[config.mk]
export PLATFORM = ihp-sg13g2
export DESIGN_NAME = gf163_divider
export DESIGN_NICKNAME = d
export VERILOG_FILES = /design/src/rtl/ecc_pkg.sv /design/src/rtl/gf163_deg_cmp.sv /design/src/rtl/gf163_divider.sv
export SDC_FILE = /design/constraint.sdc
export NUM_CORES = 2
export LEC_CHECK = 0
export BUFFER_PORTS_ARGS = -buffer_cell sg13g2_buf_2
export CORE_UTILIZATION = 40
export CTS_CLUSTER_SIZE = 7
export DETAILED_ROUTE_END_ITERATION = 10
export GPL_ROUTABILITY_DRIVEN = 0
export PLACE_DENSITY = 0.64
export REMOVE_ABC_BUFFERS = 1
export SETUP_SLACK_MARGIN = 0.1
export SLEW_MARGIN = 20
export SYNTH_ARGS = -nofsm -noshare
export SYNTH_HDL_FRONTEND = slang
export SYNTH_SLANG_ARGS = --single-unit
[constraint.sdc]
create_clock -name clk -period 2.1 [get_ports clk]
set_input_delay 0.21 -clock clk [delete_from_list [all_inputs] [get_ports clk]]
set_output_delay 0.21 -clock clk [all_outputs]
set_load 0.01 [all_outputs]
[src/rtl/ecc_pkg.sv]
// Shared GF(2^163) definitions: field degree, reduction polynomial, divider state encoding
// and the halve-modulo-f helper used by the binary divider.
package ecc_pkg;

    localparam int M = 163;
    localparam logic [M:0] F_POLY = {1'b1, 155'd0, 8'hC9};
    localparam int MAX_DIV_STEPS = 2 * M - 1;

    localparam logic [1:0] ST_IDLE = 2'd0;
    localparam logic [1:0] ST_ITER = 2'd1;
    localparam logic [1:0] ST_DONE = 2'd2;

    typedef enum logic [1:0] {
        IDLE = ST_IDLE,
        ITER = ST_ITER,
        DONE = ST_DONE
    } div_state_t;

    // w / x mod f: add f first when w is odd so the shift drops a zero bit
    function automatic logic [M-1:0] half_x(input logic [M-1:0] w);
        logic [M:0] t;
        t = w[0] ? ({1'b0, w} ^ F_POLY) : {1'b0, w};
        return t[M:1];
    endfunction

endpackage

[src/rtl/gf163_deg_cmp.sv]
// Combinational degree comparator: a_gt_b = deg(a) > deg(b), with deg(0) taken as 0.
module gf163_deg_cmp
    import ecc_pkg::*;
(
    input  logic [M:0] a,
    input  logic [M:0] b,
    output logic       a_gt_b
);

    function automatic logic [7:0] deg_of(input logic [M:0] v);
        deg_of = '0;
        for (int i = 0; i <= M; i++) begin
            if (v[i]) deg_of = 8'(i);
        end
    endfunction

    assign a_gt_b = deg_of(a) > deg_of(b);

endmodule

[src/rtl/gf163_divider.sv]
// GF(2^163) binary modular divider: x_out = x_in / z_in mod f, one reduction step per clock.
// Optional GF_DIV_WATCHDOG_EN adds a step counter that aborts runaway iterations.
module gf163_divider
    import ecc_pkg::*;
(
    input  logic         clk,
    input  logic         rst,
    input  logic         start,
    input  logic [M-1:0] x_in,
    input  logic [M-1:0] z_in,
    output logic         busy,
    output logic         done,
    output logic [M-1:0] x_out,
    output logic         div_zero
);

    div_state_t   state_q, state_d;
    logic [M:0]   a_q, a_d, b_q, b_d;
    logic [M-1:0] u_q, u_d, v_q, v_d;
    logic [M-1:0] x_out_q, x_out_d;
    logic         busy_q, busy_d, done_q, done_d, div_zero_q, div_zero_d;
    logic         a_gt_b;
    logic [M:0]   ab_x;
    logic [M-1:0] uv_x;
`ifdef GF_DIV_WATCHDOG_EN
    logic [8:0]   step_q, step_d;
`endif

    assign ab_x = a_q ^ b_q;
    assign uv_x = u_q ^ v_q;

    gf163_deg_cmp u_deg_cmp (
        .a      (a_q),
        .b      (b_q),
        .a_gt_b (a_gt_b)
    );

    always_comb begin
        state_d    = state_q;
        a_d        = a_q;
        b_d        = b_q;
        u_d        = u_q;
        v_d        = v_q;
        x_out_d    = x_out_q;
        div_zero_d = div_zero_q;
`ifdef GF_DIV_WATCHDOG_EN
        step_d     = step_q;
`endif
        case (state_q)
            IDLE: begin
                if (start) begin
                    if (z_in == '0) begin
                        div_zero_d = 1'b1;
                        x_out_d    = '0;
                        state_d    = DONE;
                    end else begin
                        a_d        = {1'b0, z_in};
                        b_d        = F_POLY;
                        u_d        = x_in;
                        v_d        = '0;
                        div_zero_d = 1'b0;
`ifdef GF_DIV_WATCHDOG_EN
                        step_d     = '0;
`endif
                        state_d    = ITER;
                    end
                end
            end
            ITER: begin
                if (a_q == b_q) begin
                    x_out_d = u_q;
                    state_d = DONE;
                end
`ifdef GF_DIV_WATCHDOG_EN
                else if (step_q == 9'(MAX_DIV_STEPS + 1)) begin
                    x_out_d    = '0;
                    div_zero_d = 1'b1;
                    state_d    = DONE;
                end
`endif
                else begin
`ifdef GF_DIV_WATCHDOG_EN
                    step_d = step_q + 9'd1;
`endif
                    // Invariants U*z == A*x and V*z == B*x (mod f) hold across every rule
                    if (!a_q[0]) begin
                        a_d = a_q >> 1;
                        u_d = half_x(u_q);
                    end else if (!b_q[0]) begin
                        b_d = b_q >> 1;
                        v_d = half_x(v_q);
                    end else if (a_gt_b) begin
                        a_d = ab_x >> 1;
                        u_d = half_x(uv_x);
                    end else begin
                        b_d = ab_x >> 1;
                        v_d = half_x(uv_x);
                    end
                end
            end
            DONE: state_d = IDLE;
            default: state_d = IDLE;
        endcase
        busy_d = (state_d == ITER);
        done_d = (state_d == DONE);
    end

    always_ff @(posedge clk or negedge rst) begin
        if (!rst) begin
            state_q    <= IDLE;
            a_q        <= '0;
            b_q        <= '0;
            u_q        <= '0;
            v_q        <= '0;
            x_out_q    <= '0;
            busy_q     <= 1'b0;
            done_q     <= 1'b0;
            div_zero_q <= 1'b0;
`ifdef GF_DIV_WATCHDOG_EN
            step_q     <= '0;
`endif
        end else begin
            state_q    <= state_d;
            a_q        <= a_d;
            b_q        <= b_d;
            u_q        <= u_d;
            v_q        <= v_d;
            x_out_q    <= x_out_d;
            busy_q     <= busy_d;
            done_q     <= done_d;
            div_zero_q <= div_zero_d;
`ifdef GF_DIV_WATCHDOG_EN
            step_q     <= step_d;
`endif
        end
    end

    assign busy     = busy_q;
    assign done     = done_q;
    assign x_out    = x_out_q;
    assign div_zero = div_zero_q;

endmodule

# --- Yosys cells after proc, flatten, opt, wreduce, memory -nomap -nowiden ---
# Index checks and enable logic that the tools add are counted.
totals:
  wordCells: 405
  reg_bits: 822
  out_inout_bits: 166
classes:
  reduce_logical: 9
  mux: 366
  order_cmp: 1
  bitwise_logic: 5
  n_eq_ne: 13
op_table:
  columns: ["operator", "count"]
  rows:
  - ["$mux W164", 15]
  - ["$mux W163", 15]
  - ["$pmux W163 S2", 3]
  - ["$mux W7", 128]
  - ["$pmux W164 S2", 2]
  - ["$mux W8", 72]
  - ["$mux W6", 64]
  - ["$eq A164 B164 Y1", 1]
  - ["$xor A164 B164 Y164", 1]
  - ["$logic_not A163 Y1", 1]
  - ["$xor A163 B163 Y163", 1]
  - ["$mux W5", 32]
  - ["$mux W4", 16]
  - ["$mux W3", 8]
  - ["$not A4 Y5", 3]
  - ["$mux W2", 7]
  - ["$ne A2 B2 Y1 const B", 6]
  - ["$reduce_and A6 Y1", 2]
  - ["$ne A3 B3 Y1 const B", 3]
  - ["$gt A8 B8 Y1", 1]
  - ["$reduce_and A4 Y1", 2]
  - ["$reduce_and A5 Y1", 1]
  - ["$eq A2 B1 Y1 const B", 2]
  - ["$pmux W2 S2", 1]
  - ["5 further kinds", 7]

# --- Logic depth before layout (Yosys ltp) ---
depth:
  depth_word: 169
  depth_mapped: 21
  depth_no_buf: 13

# --- Modules after synthesis ---
# Synthesis repeated with hierarchy kept, for this count alone.
hier_totals:
  hier_cells: 6847
  area_unflattened_um2: 103474.4
modules_own_cells:
  columns: ["mod", "cells_per_inst", "instances", "area_each_um2", "seq_area_each_um2"]
  rows:
  - ["gf163_divider", 5940, 1, 94827.1, 40121.8]
  - ["gf163_deg_cmp", 907, 1, 8647.3, 0.0]

# --- Least setup slack after synthesis ---
# OpenSTA, ideal clock, no wires.
synth_path:
  path_type: "reg2reg"
  from: "register b_q[122]"
  to: "register u_q[0]"
  setup_time_ps: 122
  path_slack_ps: -280
  synth_period_minus_slack_ps: 2380
  path_buffers: 8
  arrival_ps: 2258
  stages_incl_launch_ff: 21
  cell_sequence: "dfrbpq_1 -> buf_2 -> nor4_2 -> nand4_1 -> buf_1 -> nor4_2 -> a21oi_1 -> a21oi_1 -> nand3b_1 -> and2_1 -> and2_1 -> a21o_2 -> buf_8 -> and3_2 -> buf_2 -> a21oi_2 -> buf_4 -> buf_16 -> buf_16 -> buf_8 -> mux2_1"
synth_between:
  elab_chain_len: 45
synth_rtl:
  columns: ["element", "line", "text"]
  rows:
  - ["from (decl)", "gf163_divider.sv:18", "logic [M:0] a_q, a_d, b_q, b_d;"]
  - ["from (signal assigned)", "gf163_divider.sv:112", "b_q <= '0;"]
  - ["from (signal assigned)", "gf163_divider.sv:125", "b_q <= b_d;"]
  - ["$mux W7 (6 in series)", "gf163_deg_cmp.sv:13", "if (v[i]) deg_of = 8'(i);"]
  - ["$mux W8 (36 in series)", "gf163_deg_cmp.sv:13", null]
  - ["$gt A8 B8 Y1", "gf163_deg_cmp.sv:17", "assign a_gt_b = deg_of(a) > deg_of(b);"]
  - ["$ne A3 B3 Y1 (no line)", null, null]
  - ["$reduce_and A6 Y1 (no line) *", null, null]
  - ["to (signal assigned)", "gf163_divider.sv:126", "u_q <= u_d;"]
  - ["to (decl)", "gf163_divider.sv:19", "logic [M-1:0] u_q, u_d, v_q, v_d;"]
# Every way passes the cells marked *; elsewhere a longest branch is shown, timed or not.
# A chain may end at the register's enable or synchronous reset.

# --- Final worst setup path ---
layout_path:
  from: "register a_q[48]"
  to: "register v_q[13]"
layout_between:
  elab_chain_len: 119
layout_rtl:
  columns: ["element", "line", "text"]
  rows:
  - ["from (decl)", "gf163_divider.sv:18", null]
  - ["from (signal assigned)", "gf163_divider.sv:111", "a_q <= '0;"]
  - ["from (signal assigned)", "gf163_divider.sv:124", "a_q <= a_d;"]
  - ["$mux W6 (16 in series)", "gf163_deg_cmp.sv:13", null]
  - ["$mux W7 (64 in series)", "gf163_deg_cmp.sv:13", null]
  - ["$mux W8 (36 in series)", "gf163_deg_cmp.sv:13", null]
  - ["$gt A8 B8 Y1", "gf163_deg_cmp.sv:17", null]
  - ["$ne A3 B3 Y1 (no line)", null, null]
  - ["$reduce_and A6 Y1 (no line) *", null, null]
  - ["to (signal assigned)", "gf163_divider.sv:127", "v_q <= v_d;"]
  - ["to (decl)", "gf163_divider.sv:19", null]
# Marks and branches as above.

==> qor.yml <==
die:
  die_h_um: 555.3
  tap_cells: 0
  fp.dieArea_sq_mm: 0.3084
  chipWidth_um: 555.3
  num_rows: 137
  core_sq_mm: 0.2692
  io_pins: 495
  initial_core_util_pct: 40.23
routing:
  wl_per_cell_um: 35.26
  drt-vias-per-instance: 6.595
  drtPass1Iterations: 6
  dr.first_iter.drc_count: 5859
  ant_nets: 0
  vias: 66410
  wl_um: 355100
  drc: 0
timing:
  hold_viol: 0
  whs_ps: 109.0
  grt_setup_unrepaired: "true"
  finalCritPeriodShare_pct: 147.9
  drv_slew: 0
  setup_violations: 818
  relSlewSlack_pct: 81.72
  fin_ws_ps: -1006
  drv_fanout: 2
  skew_ps: 57.52
  fin_crit_ps: 3106
  worstMarginPinSlew_ps: 458.4
  fmax_mhz: 322.0
critical_path:
  crit_fanout: 8
  crit_required_ps: 2420
  arrival_ps: 3420
  end_kind: "flop"
  worst-setup-path-type: "reg2reg"
  start_kind: "flop"
  worst_r2r_path_depth: 24
global_route:
  grt_pass1_wl_um: 504200
  overflow: 0
  grt_pass1_vias: 63920
  antenna_found_initial: 0
  grt_use_total_pct: 14.15
  grt_max_degree: 17
clock_tree:
  cts_sinks: 819
  numCtsBuffers: 166
  clock_latency_ps: 450
  clk_path_buf_depth: 4
  root_buffer: "buf_16"
  cts_tree: "built"
  clk_pin_slew_ps: 20
  cts_max_level: 5
logic_synthesis:
  synth_cell_types: 37
  synth-main-ff-cell: "dfrbpq_1"
  yosysWarningCount: 1
  yosysSeqAreaShare_pct: 37.05
  ys_ff_latch: 819
  synth.area.top_cells: "dfrbpq_1 37%, nand2_1 6.4%, o21ai_1 5.8%"
  synth_top_area_share_pct: 37.05
  netlist_top_cells_count: "951 x nand2_1, 819 x dfrbpq_1, 692 x o21ai_1, 631 x buf_1, 451 x inv_1"
  synth_area_sq_mm: 0.1083
  syn_avg_cell_area_sq_um: 14.52
  syn_inst: 7457
  synth_most_common_cell: "nand2_1"
  yosys.area.top_type: "dfrbpq_1"
finish:
  fill_cells: 14830
  nets: 10390
  layout-drive-gt1-share_pct: 17.33
  syn2layout_area_growth_pct: 32.95
  final_core_util_pct: 53.48
power:
  peakVddDrop_uv: 29010
  power_leakage_nw: 8977
  power.total_w: 0.1299
  p_per_area_mw_per_mm2: 901.9
job:
  cap_violations: 0
placement:
  hpwl_um: 285400
  port_buffers: 494
run_status:
  violations: "fanout limit, setup timing"
  status: "complete, but fails checks"
min_path:
  hold_depth: 4
  hp-class: "in2reg"
==> worst paths after layout <==
check | slack, ps | start | endpoint
hold / removal | 110 | x_in[154] | u_q[154]
max in group asynchronous | 1070 | rst | u_q[46]
hold reg to reg | 280 | x_out[16] | x_out[16]
setup reg to reg | -1010 | a_q[48] | v_q[13]
min in group asynchronous | 290 | rst | v_q[126]
setup / recovery | -1010 | a_q[48] | v_q[13]
==> worst max-delay path: stages, from the launching register on <==
cell and delay [ps]:
dfrbpq_1 230, buf_1 170, nor2b_1 60, o21ai_1 90, nand3_1 200, or2_1 200
a221oi_1 190, buf_4 170, nand3b_1 120, buf_1 100, a21oi_1 80, a21oi_2 110
o21ai_1 100, buf_1 80, a22oi_1 130, a21oi_2 100, buf_8 110, a21o_2 170
buf_16 100, buf_16 70, buf_16 70, buf_16 70, buf_16 80, buf_16 80
a21o_1 120
==> cell usage in the layout (no fill, tap or decap), types with 2 or more instances in the layout <==
cell type and instances:
a21o_1 176, nand2_1 950, a221oi_1 27, nor4_1 262
dlygate4sd3_1 167, buf_2 906, and3_1 40, nor4_2 171
mux2_1 327, nor2_2 3, or4_1 170, inv_2 2
and4_1 8, a21o_2 4, and2_1 69, inv_1 451
a21oi_1 292, xor2_1 328, nor3_2 15, xnor2_1 167
o21ai_1 692, nand4_1 234, buf_1 1944, buf_8 195
nand3b_1 10, buf_16 321, nand3_1 109, dfrbpq_1 810
or2_1 38, a21oi_2 9, dfrbpq_2 9, nand2b_1 76
a22oi_1 164, and3_2 4, nor3_1 225, nor2b_1 235
nor2_1 349, or3_1 4, nor2b_2 3, buf_4 102
==> final cells by class <==
class | instances | area [sq um] | share of cell area (%)
Multi-Input combinational cell | 5162 | 55670 | 38.66
Sequential cell | 819 | 40140 | 27.88
Timing Repair Buffer | 3458 | 37670 | 26.16
Clock buffer | 177 | 8029 | 5.577
Inverter | 453 | 2469 | 1.715
Antenna cell | 1 | 5.443 | 0.003781
==> layer usage <==
metal | up-vias | global-route usage [%] | wire length (um)
Metal1 | 31300 | - | -
Metal5 | - | 0.2289 | 2880
Metal4 | 159 | 2.039 | 34010
Metal3 | 3687 | 22.99 | 158100
Metal2 | 31270 | 32.26 | 160200
==> logic make-up (layout without fill, tap and decap cells) <==
| family | after synthesis | count (layout) | share of synthesized area [%] |
|---|---|---|---|
| DFF | 819 | 819 | 37.05 |
| buffers and inverters | 1476 | 4088 | 11.89 |
| muxes | 327 | 327 | 5.479 |
| xor gates and xnor gates | 495 | 495 | 6.635 |
| other | 0 | 1 | 0 |
| AOI/OAI and AO/OA | 1364 | 1364 | 12.46 |
| and+or+nand+nor | 2976 | 2976 | 26.49 |
==> metrics by stage <==
stage	setup WS (ps)	setup TNS (ps)	instance area (sq um)	instances
floorplan	-27220	-	97890	6434
global placement	-1159	-753250	126800	9600
detailed placement	-1148	-756140	126900	9603
CTS	-782.1	-531550	140100	9978
global route	-1019	-668510	144000	10070
finish	-1006	-638750	144000	10070
==> registers in the layout (all words and copies together), names as in the netlist <==
register / cells
b_q: 164
a_q: 163
u_q: 163
v_q: 163
x_out: 163
busy: 1
div_zero: 1
done: 1
==> power breakdown <==
| part | switching [W] | internal [W] |
|---|---|---|
| Combinational | 0.0363 | 0.0413 |
| Clock | 0.00578 | 0.0123 |
| Sequential | 0.00390 | 0.0303 |
| Total | 0.0460 | 0.0839 |
==> what timing repair did <==
item / CTS / global route
hold endpoints to repair: 154 / 13
endpoints found under the setup margin: 818 / 818
pin swaps: 62 / 120
hold buffers: 154 / 13
gates cloned: 0 / 0
setup buffers: 44 / 78
resized for setup: 216 / 238
(Power assumes the default switching activity.)
